File: config.mk
export PLATFORM = asap7
export DESIGN_NAME = scrambler_64b66b_tx_flat
export DESIGN_NICKNAME = d
export VERILOG_FILES = /design/src/rtl/scrambler_64b66b_tx_pkg.sv /design/src/rtl/scrambler_64b66b_tx_if.sv /design/src/rtl/scrambler_64b66b_tx_scr58_comb.sv /design/src/rtl/scrambler_64b66b_tx.sv /design/src/flat_wrapper.sv
export SDC_FILE = /design/constraint.sdc
export NUM_CORES = 1
export LEC_CHECK = 0
export BUFFER_PORTS_ARGS = -buffer_cell BUFx2_ASAP7_75t_R
export CAP_MARGIN = 20
export CORE_UTILIZATION = 50
export CORNER = TC
export CTS_BUF_LIST = BUFx8_ASAP7_75t_R
export DETAILED_ROUTE_END_ITERATION = 6
export PLACE_DENSITY = 0.79
export SYNTH_ARGS = -nofsm -noshare
export SYNTH_HDL_FRONTEND = slang
export SYNTH_HIERARCHICAL = 1
export SYNTH_MINIMUM_KEEP_SIZE = 0
export SYNTH_SLANG_ARGS = --single-unit
File: constraint.sdc
# times in ps, capacitances in fF
create_clock -name CLK -period 530 [get_ports CLK]
set_input_delay 53 -clock CLK [delete_from_list [all_inputs] [get_ports CLK]]
set_output_delay 53 -clock CLK [all_outputs]
set_load 5 [all_outputs]
File: src/rtl/scrambler_64b66b_tx_pkg.sv
// Shared constants and types for the 64b/66b transmit scrambler.
// Polynomial x^58 + x^39 + 1 applied to the 64-bit block payload.
package pcs_scr_pkg;

  localparam int LFSR_WIDTH = 58;
  localparam int TAP        = 39;
  localparam int DATA_WIDTH = 64;

  localparam logic [1:0] SYNC_DATA = 2'b01;
  localparam logic [1:0] SYNC_CTRL = 2'b10;

  localparam logic [LFSR_WIDTH-1:0] SCR_SEED_DEFAULT =
    58'h3FF_FFFF_FFFF_FFFF;

  typedef logic [LFSR_WIDTH-1:0] scr_state_t;

  typedef struct packed {
    logic [1:0]            sync;
    logic [DATA_WIDTH-1:0] data;
  } blk66_t;

endpackage

File: src/rtl/scrambler_64b66b_tx_if.sv
// Valid/ready stream bundle around the scrambler.
// master = upstream/downstream driver side, slave = scrambler side.
interface scrambler_64b66b_tx_if;
  import pcs_scr_pkg::*;

  logic                  in_valid;
  logic                  in_ready;
  logic [1:0]            in_sync;
  logic [DATA_WIDTH-1:0] in_data;
  logic                  out_valid;
  logic                  out_ready;
  logic [1:0]            out_sync;
  logic [DATA_WIDTH-1:0] out_data;

  modport master (
    output in_valid, in_sync, in_data, out_ready,
    input  in_ready, out_valid, out_sync, out_data
  );

  modport slave (
    input  in_valid, in_sync, in_data, out_ready,
    output in_ready, out_valid, out_sync, out_data
  );

endinterface

File: src/rtl/scrambler_64b66b_tx_scr58_comb.sv
// Combinational 64-bit parallel step of the x^58 + x^39 + 1 scrambler.
// state[k] holds the previous block's scrambled bit 6+k.
module scr58_comb
  import pcs_scr_pkg::*;
(
  input  scr_state_t            i_state,
  input  logic [DATA_WIDTH-1:0] i_data,
  output logic [DATA_WIDTH-1:0] o_data,
  output scr_state_t            o_next_state
);

  always_comb begin
    logic [DATA_WIDTH-1:0] v_s;
    v_s = '0;
    // Low bits draw both taps from the prior block.
    for (int i = 0; i < TAP; i++)
      v_s[i] = i_data[i]
             ^ i_state[i+LFSR_WIDTH-TAP]
             ^ i_state[i];
    for (int i = TAP; i < LFSR_WIDTH; i++)
      v_s[i] = i_data[i] ^ v_s[i-TAP] ^ i_state[i];
    for (int i = LFSR_WIDTH; i < DATA_WIDTH; i++)
      v_s[i] = i_data[i] ^ v_s[i-TAP] ^ v_s[i-LFSR_WIDTH];
    o_data       = v_s;
    o_next_state = v_s[DATA_WIDTH-1:DATA_WIDTH-LFSR_WIDTH];
  end

endmodule

File: src/rtl/scrambler_64b66b_tx.sv
// 64b/66b TX scrambler: one registered stage, valid/ready, sync bypass.
// Optional SCRAMBLER_SEED_LOAD_EN adds a runtime seed_load/seed_val port pair.
module scrambler_64b66b_tx #(
  parameter int          DATA_WIDTH = 64,
  parameter logic [57:0] SEED       = 58'h3FF_FFFF_FFFF_FFFF
) (
  input  logic                  CLK,
  input  logic                  rst,
  scrambler_64b66b_tx_if.slave  bus,
`ifdef SCRAMBLER_SEED_LOAD_EN
  input  logic                  seed_load,
  input  logic [57:0]           seed_val,
`endif
  output logic [31:0]           blk_cnt
);
  import pcs_scr_pkg::*;

  scr_state_t            r_state;
  scr_state_t            w_next_state;
  blk66_t                r_out_blk;
  logic                  r_out_valid;
  logic [31:0]           r_blk_cnt;
  logic [DATA_WIDTH-1:0] w_scr_data;
  logic                  w_in_ready;
  logic                  w_accept;

  assign w_in_ready = !r_out_valid || bus.out_ready;
  assign w_accept   = bus.in_valid && w_in_ready;

  scr58_comb u_scr (
    .i_state      (r_state),
    .i_data       (bus.in_data),
    .o_data       (w_scr_data),
    .o_next_state (w_next_state)
  );

  always_ff @(posedge CLK or negedge rst) begin
    if (!rst) begin
      r_state     <= SEED;
      r_out_blk   <= '0;
      r_out_valid <= 1'b0;
      r_blk_cnt   <= '0;
    end else begin
      if (w_accept) begin
        r_out_blk.data <= w_scr_data;
        r_out_blk.sync <= bus.in_sync;
        r_out_valid    <= 1'b1;
        r_state        <= w_next_state;
        r_blk_cnt      <= r_blk_cnt + 32'd1;
      end else if (bus.out_ready) begin
        r_out_valid <= 1'b0;
      end
`ifdef SCRAMBLER_SEED_LOAD_EN
      // Seed load wins over the same-cycle beat's state update.
      if (seed_load)
        r_state <= seed_val;
`endif
    end
  end

  assign bus.in_ready  = w_in_ready;
  assign bus.out_valid = r_out_valid;
  assign bus.out_sync  = r_out_blk.sync;
  assign bus.out_data  = r_out_blk.data;
  assign blk_cnt       = r_blk_cnt;

endmodule

File: src/flat_wrapper.sv
// flat-port wrapper written by rule: the top's interface ports become plain ports
module scrambler_64b66b_tx_flat import pcs_scr_pkg::*;
#(
  parameter int          DATA_WIDTH = 64,
  parameter logic [57:0] SEED       = 58'h3FF_FFFF_FFFF_FFFF
)
  (CLK, rst, blk_cnt, bus_in_valid, bus_in_sync, bus_in_data, bus_out_ready, bus_in_ready, bus_out_valid, bus_out_sync, bus_out_data);
  scrambler_64b66b_tx_if bus_i ();
  input  logic CLK;
  input  logic rst;
  output logic [31:0] blk_cnt;
  input wire logic [$bits(bus_i.in_valid)-1:0] bus_in_valid;
  input wire logic [$bits(bus_i.in_sync)-1:0] bus_in_sync;
  input wire logic [$bits(bus_i.in_data)-1:0] bus_in_data;
  input wire logic [$bits(bus_i.out_ready)-1:0] bus_out_ready;
  output wire logic [$bits(bus_i.in_ready)-1:0] bus_in_ready;
  output wire logic [$bits(bus_i.out_valid)-1:0] bus_out_valid;
  output wire logic [$bits(bus_i.out_sync)-1:0] bus_out_sync;
  output wire logic [$bits(bus_i.out_data)-1:0] bus_out_data;
  assign bus_i.in_valid = bus_in_valid;
  assign bus_i.in_sync = bus_in_sync;
  assign bus_i.in_data = bus_in_data;
  assign bus_i.out_ready = bus_out_ready;
  assign bus_in_ready = bus_i.in_ready;
  assign bus_out_valid = bus_i.out_valid;
  assign bus_out_sync = bus_i.out_sync;
  assign bus_out_data = bus_i.out_data;
  scrambler_64b66b_tx #(.DATA_WIDTH(DATA_WIDTH), .SEED(SEED)) u_core (.CLK(CLK), .rst(rst), .bus(bus_i), .blk_cnt(blk_cnt));
endmodule
; Word level (Yosys, flattened, before mapping)
; Cells that the tools add are included.
[classes]
n_addsub = 1
mux = 2
bitwise = 128
n_reduce_logical = 4
[op_table]
columns = operator, count
row1 = bitwise XOR 1 bit, 128
row2 = adder 32 x 1 -> 32 bit (second input constant), 1
row3 = two-way mux 1 bit, 2
row4 = nonzero test 2 bit, 1
row5 = logical AND 1 bit, 1
row6 = zero test 1 bit, 1
row7 = logical OR 1 bit, 1
[word_totals]
ff_bits = 157
out_inout_bits = 100
wordCells = 140

; Longest topological paths before layout
; Gate-level depths: netlist of the first run.
[depth]
word_depth = 4
depth_mapped = 6
depth_no_buf = 5

; Hierarchy
; Netlist of the first run, hierarchy kept.
[by_module_without_submodules]
columns = module, instances, cells_per_inst, area_each_um2, seq_area_each_um2
row1 = scrambler_64b66b_tx, 1, 683, 101.039, 59.516
row2 = scr58_comb, 1, 186, 25.398, 0.000

; Least setup slack after synthesis of the first run
; Ideal clock, no wire load.
[synth_timing]
path_type = register to register
from = register u_core.r_blk_cnt[8], in the netlist u_core/blk_cnt[8]
to = register u_core.r_blk_cnt[31], in the netlist u_core/blk_cnt[31]
setup_time_ps = 28.0
arrival_time_ps = 246.9
slack_ps = 255.1
stages_incl_launch_ff = 6
n_path_buf = 1
period_less_slack_ps = 274.9
cell_sequence = DFFASRHQNx1 -> OR3x2 -> OR5x1 -> BUFx6f -> OR5x1 -> XNOR2x1
[synth_between]
elab_chain_len = 1
[synth_rtl]
columns = element, line
row1 = from (decl), scrambler_64b66b_tx.sv:22  ; logic [31:0] r_blk_cnt;
row2 = from (signal assigned), scrambler_64b66b_tx.sv:49  ; r_blk_cnt <= r_blk_cnt + 32'd1;
row3 = adder 32 x 1 -> 32 bit, scrambler_64b66b_tx.sv:49
; Every way passes these cells.
; A chain may end at the register's enable or synchronous reset.

; Worst setup path in the final report of the first run
[layout_timing]
from = register u_core.r_out_valid, in the netlist u_core/bus.out_valid
to = register u_core.r_out_blk (netlist bit u_core/bus.out_data[31])
[layout_between]
elab_chain_len = 3
[layout_rtl]
columns = element, line
row1 = from (decl), scrambler_64b66b_tx.sv:21  ; logic r_out_valid;
row2 = from (signal assigned), scrambler_64b66b_tx.sv:41  ; r_out_valid <= 1'b0;
row3 = from (signal assigned), scrambler_64b66b_tx.sv:47  ; r_out_valid <= 1'b1;
row4 = from (signal assigned), scrambler_64b66b_tx.sv:51  ; r_out_valid <= 1'b0;
row5 = zero test 1 bit, scrambler_64b66b_tx.sv:27  ; assign w_in_ready = !r_out_valid || bus.out_ready;
row6 = logical OR 1 bit, scrambler_64b66b_tx.sv:27
row7 = logical AND 1 bit, scrambler_64b66b_tx.sv:28  ; assign w_accept = bus.in_valid && w_in_ready;
row8 = to (decl), scrambler_64b66b_tx.sv:20  ; blk66_t r_out_blk;
; Every way passes these cells.

==> results of run 1 <==
synthesized netlist by cell type:
| library cell | count |
|---|---|
| AND2x2 | 126 |
| AO21x1 | 125 |
| BUFx2 | 87 |
| BUFx3 | 1 |
| BUFx6f | 1 |
| DFFASRHQNx1 | 157 |
| INVx1 | 158 |
| NAND2x1 | 1 |
| NOR2x1 | 3 |
| OAI21x1 | 1 |
| OR2x2 | 8 |
| OR3x1 | 18 |
| OR3x2 | 1 |
| OR4x1 | 17 |
| OR5x1 | 5 |
| TIEHIx1 | 1 |
| XNOR2x1 | 53 |
| XNOR2x2 | 106 |
per-stage QoR:
stage | hold WS, ps | util, % | cells | cell area (um2)
2_1_floorplan | 26.3 | - | 1025 | 133
3_3_place_gp | 65.7 | 57.5 | 1225 | 143
3_5_place_dp | 66.8 | 57.5 | 1225 | 143
4_1_cts | 3.70 | 60.0 | 1258 | 149
5_1_grt | 0.972 | 60.0 | 1258 | 149
6_report | 4.43 | 60.0 | 1258 | 149
path summary, 6_finish.rpt:
kind	to	slack, ps	cells after the start
worst max register to register	u_core/bus.out_data[31]$_DFFE_PN0P_	195	4
worst min register to register	u_core/blk_cnt[31]$_DFFE_PN0P_	65	2
min in group asynchronous	u_core/bus.out_data[28]$_DFFE_PN0P_	8	2
worst max-delay path	u_core/bus.out_data[31]$_DFFE_PN0P_	195	4
max in group asynchronous	u_core/r_state[52]$_DFFE_PN1P_	372	3
worst min-delay path	u_core/bus.out_sync[0]$_DFFE_PN0P_	4	2
metal layers:
| metal | global-route usage [%] | vias up | part of all wire (%) | wire (um) |
|---|---|---|---|---|
| M7 | 0 | - | 0 | 0 |
| M3 | 19.1 | 506 | 51 | 1250 |
| M1 | - | 2845 | - | - |
| M4 | 2.90 | 109 | 9.7 | 236 |
| M2 | 21.0 | 4325 | 35 | 856 |
| M6 | 0 | 0 | 0 | 0 |
| M5 | 2.43 | 0 | 3.4 | 83 |
cell families after synthesis:
group                  count (synthesis)  share of synthesized area, %
AND/OR/NAND/NOR                      179                          12.7
flip-flops                           157                          47.1
other                                  1                        0.0346
buffers and inverters                247                          10.7
AO/OA/AOI/OAI                        126                          8.74
XOR/XNOR                             159                          20.8
power by group through the flow:
stage          Clock [mW]  Combinational (mW)  Sequential, mW
3_3_place_gp            0                1.15           0.593
5_1_grt             0.302                1.21           0.594
4_1_cts             0.292                1.16           0.588
6_report            0.291                1.16           0.587
3_5_place_dp            0                1.16           0.597
2_1_floorplan           0                1.12           0.590
sequential cells by signal, summed over array words and instances, names as in the netlist:
register / flops
u_core/r_state: 58
u_core/bus.out_sync: 2
u_core/bus.out_data: 64
u_core/bus.out_valid: 1
u_core/blk_cnt: 32
critical path, delay by kind of cell (launching register included):
family | cells | cell delay, ps
AO/OA/AOI/OAI | 2 | 50
buffers and inverters | 1 | 41
flip-flops | 1 | 69
AND/OR/NAND/NOR | 1 | 54
layout make-up:
| cell class | instances | area [um2] |
|---|---|---|
| clock inverters | 15 | 3.18 |
| multi-input cells | 464 | 53.4 |
| clock buffers | 17 | 2.97 |
| well taps | 116 | 3.38 |
| inverters | 158 | 6.91 |
| fillers | 1248 | 99.4 |
| flip-flops and latches | 157 | 59.5 |
| tie cells | 157 | 6.87 |
| repair buffers | 174 | 13.0 |
timing repair:
item,4_1_cts,5_1_grt
hold endpoints to repair,4,0
hold buffers,1,0
setup endpoints to repair,0,0
==> flow_summary.toml, run 1 <==
[run_status]
outcome = "finished with violations"
violations = "slew limit"

[sta]
max_freq_mhz = 2980
slew_headroom_pct = -13.4
fin_crit_sh_pct = 63.3
setup_viol = 0
postLayoutSetupSlackWorst_ps = 195
period_minus_slack_ps = 335
worst_pin_slew_ps = 363
hold_viol_final = 0
rsz0062_at_grt = "no"
slew_viol_final = 83
clock_skew_ps = 6.28
finalSetupTns_ps = 0

[pwr]
combPwrFrac_pct = 56.9
power_leakage_nw = 95.3
power.switching_uw = 800
p_int_mw = 1.24
power_frac_seq_pct = 28.8
powerDensity_nw_per_um2 = 13600
swShare_pct = 39.3
vdd_drop_max_mv = 4.57
power.share.clock_pct = 14.3
finalPower_mw = 2.04

[global_routing]
gr-total-overflow = 0
track_usage_pct = 9.26
grt_pass1_wl_mm = 3.81
grt_max_degree = 127
grt_pass1_vias = 7500

[route]
vias = 7785
antenna_left = 0
drt_iter0_drc = 223
drc = 0
routed_wl_mm = 2.42
post_drt_via_cell_ratio = 6.19
dr.pass1.iters = 4
routedWlPerCell_um = 1.93

[setup_path]
critPathMaxStageDelay_ps = 69
end_kind = "flop"
path_max_fanout = 126
worst_setup_path_start_kind = "flop"
critPathArrivalTime_ps = 379
criticalPathCategory = "flop to flop"
critPathRequiredTime_ps = 574
cp-startpoint = "u_core/bus.out_valid$_DFFE_PN0P_"
crit_chain = "OAI21x1 > BUFx6f > AND2x2 > AO21x1"
slowest_stage = "DFFASRHQNx1"
r2r_start = "u_core/bus.out_valid$_DFFE_PN0P_"

[finish]
finalNetCount = 1199
area_growth_pct = 18.0
final_common_cell = "BUFx2"
diodes = 0
layout_common_cells = "169 x BUFx2, 158 x INVx1, 157 x DFFASRHQNx1, 157 x TIEHIx1, 126 x AND2x2"
drive_above_1_share_pct = 39.1

[floorplanning]
dieHeight_um = 17.9
start_util_pct = 50.9
coreArea_um2 = 249
rows = 58
die_x_um = 17.9
die-area_um2 = 320
pin_count = 170

[clock_tree]
h-tree-depth = 4
post_cts_resized = 0
postCtsSetupRepairBufs = 0
clk_pin_slew_ps = 23
clock_sinks = 157
clockBufferDepth = 2
cts_root_buffer = "BUFx8"
cts_tree = "built"
cts_buffers = 17
clk_latency_ps = 66

[synth]
syn_area_um2 = 126
ys_seq_area_share_pct = 47.1
synth.distinct_cells = 18
yosysTopAreaCell = "DFFASRHQNx1"
syn_inst = 869
avgSynthCellArea_um2 = 0.145
yosysTopAreaCellShare_pct = 47.1
synthTopCellsByArea = "DFFASRHQNx1 47%, XNOR2x2 13%, AND2x2 8.7%"
yosys_register_bits = 157
yosys_warnings = 34

[worst_hold_path]
min_path_type = "input pin to flop"
holdCritStartpoint = "bus_in_sync[0]"

[place]
dp_hpwl_mm = 1.78
gp_congestion = 0.571
port_buffers = 169
place_ws_ps = 237

[job]
cap_violations = 0
Note: power is estimated with default switching activity, not from simulation.
==> inputs of run 2 (changes only) <==
- PLACE_DENSITY: 0.79 -> 0.81
- clock period: 530 -> 307 ps (I/O delays scaled with it)
==> run 2 against run 1 <==
The flow now finishes without violations. Non-clock buffer count is 20 higher. Worst hold slack got worse by 0.69 ps. Sequential share of layout area decreased by 0.082 points. Worst setup slack worse by 180 ps. Utilization is 0.12 points higher. Clock-buffer cell count rose by 2. Die area did not move. Routed wire length increased by 1.1%. Highest routed layer unchanged. Combinational power is 72% higher. Critical endpoint is now u_core/blk_cnt[18]$_DFFE_PN0P_. Critical path type unchanged. Largest power group unchanged. Global-route usage grew 0.16 points.
==> flow_summary.toml, run 2 (synthesis results as in run 1) <==
[setup_path]
critPathRequiredTime_ps = 353
slowest_stage = "DFFASRHQNx1"
r2r_start = "u_core/blk_cnt[1]$_DFFE_PN0P_"
critPathTopFamily = "simple AND/OR/NAND/NOR gates"
worstRegToRegCells = 4
r2r_end = "u_core/blk_cnt[18]$_DFFE_PN0P_"
path_max_fanout = 13
criticalPathCategory = "flop to flop"
path_buf_inv = 0
worst_setup_path_start_kind = "flop"
r2r_slack_ps = 13
end_kind = "flop"
critPathArrivalTime_ps = 340
crit_chain = "OR5x1 > OR3x1 > OR4x1 > XNOR2x2"
critPathMaxStageDelay_ps = 69

[pwr]
powerDensity_nw_per_um2 = 23300
finalPower_mw = 3.49
power_leakage_nw = 96.6
power_frac_seq_pct = 29.1
p_int_mw = 2.14
swShare_pct = 38.5
power.switching_mw = 1.34
vdd_drop_max_mv = 8.80
combPwrFrac_pct = 57.5
power.share.clock_pct = 13.4

[route]
routedWlPerCell_um = 1.92
antenna_left = 0
post_drt_via_cell_ratio = 6.12
dr_wl_m3_mm = 1.27
m4_length_um = 277
drt_iter0_drc = 145
vias = 7814
drc = 0
routed_wl_mm = 2.45
drt-m2-wl_um = 802
dr.pass1.iters = 3

[sta]
max_freq_mhz = 3400
finalSetupTns_ps = 0
setup_viol = 0
slew_viol_final = 0
rsz0062_at_grt = "no"
slew_headroom_pct = 50.7
fin_crit_sh_pct = 95.7
worst_pin_slew_ps = 158
hold_viol_final = 0
period_minus_slack_ps = 294
clock_skew_ps = 5.07

[clock_tree]
postCtsSetupRepairBufs = 0
clk_pin_slew_ps = 19
cts_root_buffer = "BUFx8"
clock_sinks = 157
h-tree-depth = 4
post_cts_resized = 0
clockBufferDepth = 2
cts_tree = "built"
clk_latency_ps = 65
cts_hold_buffers = 10
cts_buffers = 17

[place]
port_buffers = 169
dp_hpwl_mm = 1.86
gp_congestion = 0.553

[global_routing]
gr-total-overflow = 0
grt_pass1_vias = 7544
grt_pass1_wl_mm = 3.85
grt_max_degree = 85
track_usage_pct = 9.42

[worst_hold_path]
hold_depth = 3
min_path_type = "input pin to flop"
holdCritStartpoint = "bus_in_data[63]"
hold_path_end = "u_core/bus.out_data[63]$_DFFE_PN0P_"

[floorplanning]
start_util_pct = 50.9
dieHeight_um = 17.9
die_x_um = 17.9
die-area_um2 = 320
rows = 58
pin_count = 170
coreArea_um2 = 249

[run_status]
outcome = "finished, final reports clean"

[finish]
area_growth_pct = 18.3
final_common_cell = "BUFx2"
finalNetCount = 1219
n_fill_cell = 1224
diodes = 0
largest_register_ffs = 64
drive_above_1_share_pct = 40.1
layout_common_cells = "180 x BUFx2, 159 x INVx1, 157 x DFFASRHQNx1, 157 x TIEHIx1, 126 x AND2x2"

[job]
cap_violations = 0
[run 2: power groups by stage]
stage	Clock (mW)	Combinational [mW]	Sequential, mW
detailed placement	0	2.01	1.03
global placement	0	2.00	1.02
global route	0.490	2.09	1.03
floorplan	0	1.93	1.02
CTS	0.472	2.02	1.02
finish	0.468	2.00	1.01
[run 2: worst max path at each step]
stage | from | endpoint | slack, ps | cells past startpoint
finish | u_core/blk_cnt[1]$_DFFE_PN0P_ | u_core/blk_cnt[18]$_DFFE_PN0P_ | 13 | 4
global route | u_core/blk_cnt[1]$_DFFE_PN0P_ | u_core/blk_cnt[18]$_DFFE_PN0P_ | 6 | 4
CTS | u_core/blk_cnt[1]$_DFFE_PN0P_ | u_core/blk_cnt[18]$_DFFE_PN0P_ | 17 | 4
detailed placement | u_core/blk_cnt[1]$_DFFE_PN0P_ | u_core/blk_cnt[18]$_DFFE_PN0P_ | 22 | 4
global placement | u_core/blk_cnt[1]$_DFFE_PN0P_ | u_core/blk_cnt[24]$_DFFE_PN0P_ | 24 | 4
floorplan | u_core/blk_cnt[8]$_DFFE_PN0P_ | u_core/blk_cnt[31]$_DFFE_PN0P_ | 32 | 5
[run 2: worst min-delay path: stages]
cell	delay [ps]
BUFx2	15
XNOR2x1	13
AO21x1	23
[run 2: layer usage]
metal	vias to the layer above	global-route usage, %	part of all wire, %
M3	525	19.7	52
M2	4304	20.1	33
M1	2888	-	-
M5	0	3.06	4.0
M7	-	0	0
M4	97	3.42	11
M6	0	0	0
[run 2: metrics by stage]
stage	utilization, %	setup slack (ps)	std cells	instance area [um2]	hold WS, ps
final	60.2	13.1	1277	150	3.74
after global routing	60.2	6.25	1277	150	1.89
after CTS	60.1	17.1	1275	149	0.00284
after detailed placement	57.9	21.9	1234	144	47.5
after global placement	57.9	24.1	1234	144	48.6
after floorplan	-	32.1	1025	133	4.03
[run 2: final cells by class]
type	instances	area [um2]	area share (%)
Clock buffer	19	3.32	2.22
Multi-Input combinational cell	464	53.4	35.7
Timing Repair Buffer	194	14.7	9.81
Tap cell	116	3.38	2.26
Sequential cell	157	59.5	39.8
Tie cell	157	6.87	4.59
Clock inverter	12	1.49	0.994
Inverter	158	6.91	4.62
==> inputs of run 3 (changes only) <==
- GPL_TIMING_DRIVEN: default -> 0
==> run 3 against run 2 <==
Routed wire length up 14%. First-iteration DRC count down 14%. Clock power is 2% higher. Final area increased by 4.0%. Sequential share of layout area fell by 1.5 points. Sequential cell count unchanged. Via count rose by 8.2%. Clock skew fell by 0.50 ps. Worst setup slack improved by 8.4 ps. Critical path depth up 1. Highest routed layer unchanged. Die area unchanged. Non-clock buffer count up 77.
==> flow_summary.toml, run 3 (synthesis results as in run 1) <==
[sta]
worst_pin_slew_ps = 146
hold_viol_final = 0
slew_viol_final = 0
max_freq_mhz = 3500
fin_crit_sh_pct = 93.0
setup_viol = 0
clock_skew_ps = 4.57
slew_headroom_pct = 54.5
period_minus_slack_ps = 286
postLayoutSetupSlackWorst_ps = 21.5
rsz0062_at_grt = "no"

[finish]
layout_common_cells = "266 x BUFx2, 158 x INVx1, 157 x DFFASRHQNx1, 157 x TIEHIx1, 126 x AND2x2"
final_cells = 1355
area_growth_pct = 23.1
final_common_cell = "BUFx2"
fin_util_pct = 62.6
seq_area_um2 = 59.5
diodes = 0
finalNetCount = 1296
largest_register_ffs = 64
n_fill_cell = 1218
drive_above_1_share_pct = 43.9
multiInputGateArea_um2 = 53.4
final_area_um2 = 156

[route]
antenna_left = 0
vias = 8451
drc = 0
dr.pass1.iters = 4
routedWlPerCell_um = 2.07
drt_iter0_drc = 125
routed_wl_mm = 2.80
post_drt_via_cell_ratio = 6.24

[run_status]
outcome = "finished, final reports clean"

[setup_path]
r2r_slack_ps = 21
worstRegToRegCells = 5
criticalPathCategory = "flop to flop"
r2r_end = "u_core/blk_cnt[12]$_DFFE_PN0P_"
end_kind = "flop"
worst_setup_path_start_kind = "flop"
critPathRequiredTime_ps = 353
r2r_start = "u_core/blk_cnt[3]$_DFFE_PN0P_"
path_max_fanout = 10
critPathArrivalTime_ps = 331

[pwr]
vdd_drop_max_mv = 8.78
power_leakage_nw = 103
powerDensity_nw_per_um2 = 24400

[place]
place_ws_ps = 23.8
gp_congestion = 0.548
dp_hpwl_mm = 2.15
placedCellCount = 1312
place_area_um2 = 150
port_buffers = 169

[floorplanning]
start_util_pct = 50.9
dieHeight_um = 17.9
coreArea_um2 = 249
pin_count = 170
rows = 58
die-area_um2 = 320
die_x_um = 17.9

[worst_hold_path]
min_path_type = "input pin to flop"
hold_depth = 3
holdCritStartpoint = "bus_in_data[61]"
hold_path_end = "u_core/bus.out_data[61]$_DFFE_PN0P_"

[global_routing]
grt_max_degree = 62
track_usage_pct = 10.8
grt_pass1_vias = 8058
grt_pass1_wl_mm = 4.28
gr-total-overflow = 0

[clock_tree]
clk_latency_ps = 65
cts_buffers = 17
clock_sinks = 157
cts_tree = "built"
clockBufferDepth = 2
clk_pin_slew_ps = 18
postCtsSetupRepairBufs = 0
h-tree-depth = 4
cts_root_buffer = "BUFx8"

[job]
cap_violations = 0
==> run 3: cell count changes in the layout (fill, tap and decap cells not counted), sizes merged <==
cell,previous run,this run
BUF,213,289
INV,168,170
==> run 3: worst max path at each step <==
stage                                       start                              to  depth (start not counted)
CTS                 u_core/blk_cnt[3]$_DFFE_PN0P_  u_core/blk_cnt[10]$_DFFE_PN0P_                          5
global placement                              rst  u_core/r_state[32]$_DFFE_PN1P_                          1
global route        u_core/blk_cnt[1]$_DFFE_PN0P_  u_core/blk_cnt[10]$_DFFE_PN0P_                          5
finish              u_core/blk_cnt[3]$_DFFE_PN0P_  u_core/blk_cnt[12]$_DFFE_PN0P_                          5
detailed placement  u_core/blk_cnt[9]$_DFFE_PN0P_  u_core/blk_cnt[31]$_DFFE_PN0P_                          5
floorplan           u_core/blk_cnt[8]$_DFFE_PN0P_  u_core/blk_cnt[31]$_DFFE_PN0P_                          5
==> run 3: final cells by class <==
class | count | share of cell area, %
Clock buffer | 18 | 2.02
Sequential cell | 157 | 38.2
Inverter | 158 | 4.44
Buffer | 89 | 4.23
Tie cell | 157 | 4.41
Multi-Input combinational cell | 464 | 34.3
Tap cell | 116 | 2.17
Timing Repair Buffer | 182 | 9.02
Clock inverter | 14 | 1.13
==> run 3: metal layers <==
layer  part of all wire (%)  wire, um  GRT usage [%]
M2                       33       913           23.9
M3                       50      1410           22.7
M4                       13       372           3.20
M5                      3.6       102           2.97
M6                        0         0              0
M7                        0         0              0
==> run 3: repair_timing <==
action                    in CTS  in global routing
hold buffers                   8                  3
gates resized for setup        0                  0
hold endpoints to repair      41                  3
==> run 3: where the power goes <==
part           leakage [nW]  switching, mW  internal [mW]
clock                  5.94          0.253          0.224
combinational          70.3           1.11           1.20
sequential             26.8         0.0852          0.931
==> run 3: worst max-delay path, stage by stage, from the launching register on <==
cell,delay (ps)
DFFASRHQNx1,66
OR5x1,59
OR3x1,43
BUFx3,34
OR3x1,34
XNOR2x2,30
==> run 3: stage by stage <==
step / TNS, ps / hold slack, ps / power, mW
after floorplan: 0 / 4.03 / 2.94
after global placement: -14689 / 55.5 / 3.30
after detailed placement: 0 / 52.9 / 3.33
after CTS: 0 / 0.0166 / 3.81
after global routing: 0 / 1.02 / 3.92
final: 0 / 3.45 / 3.80
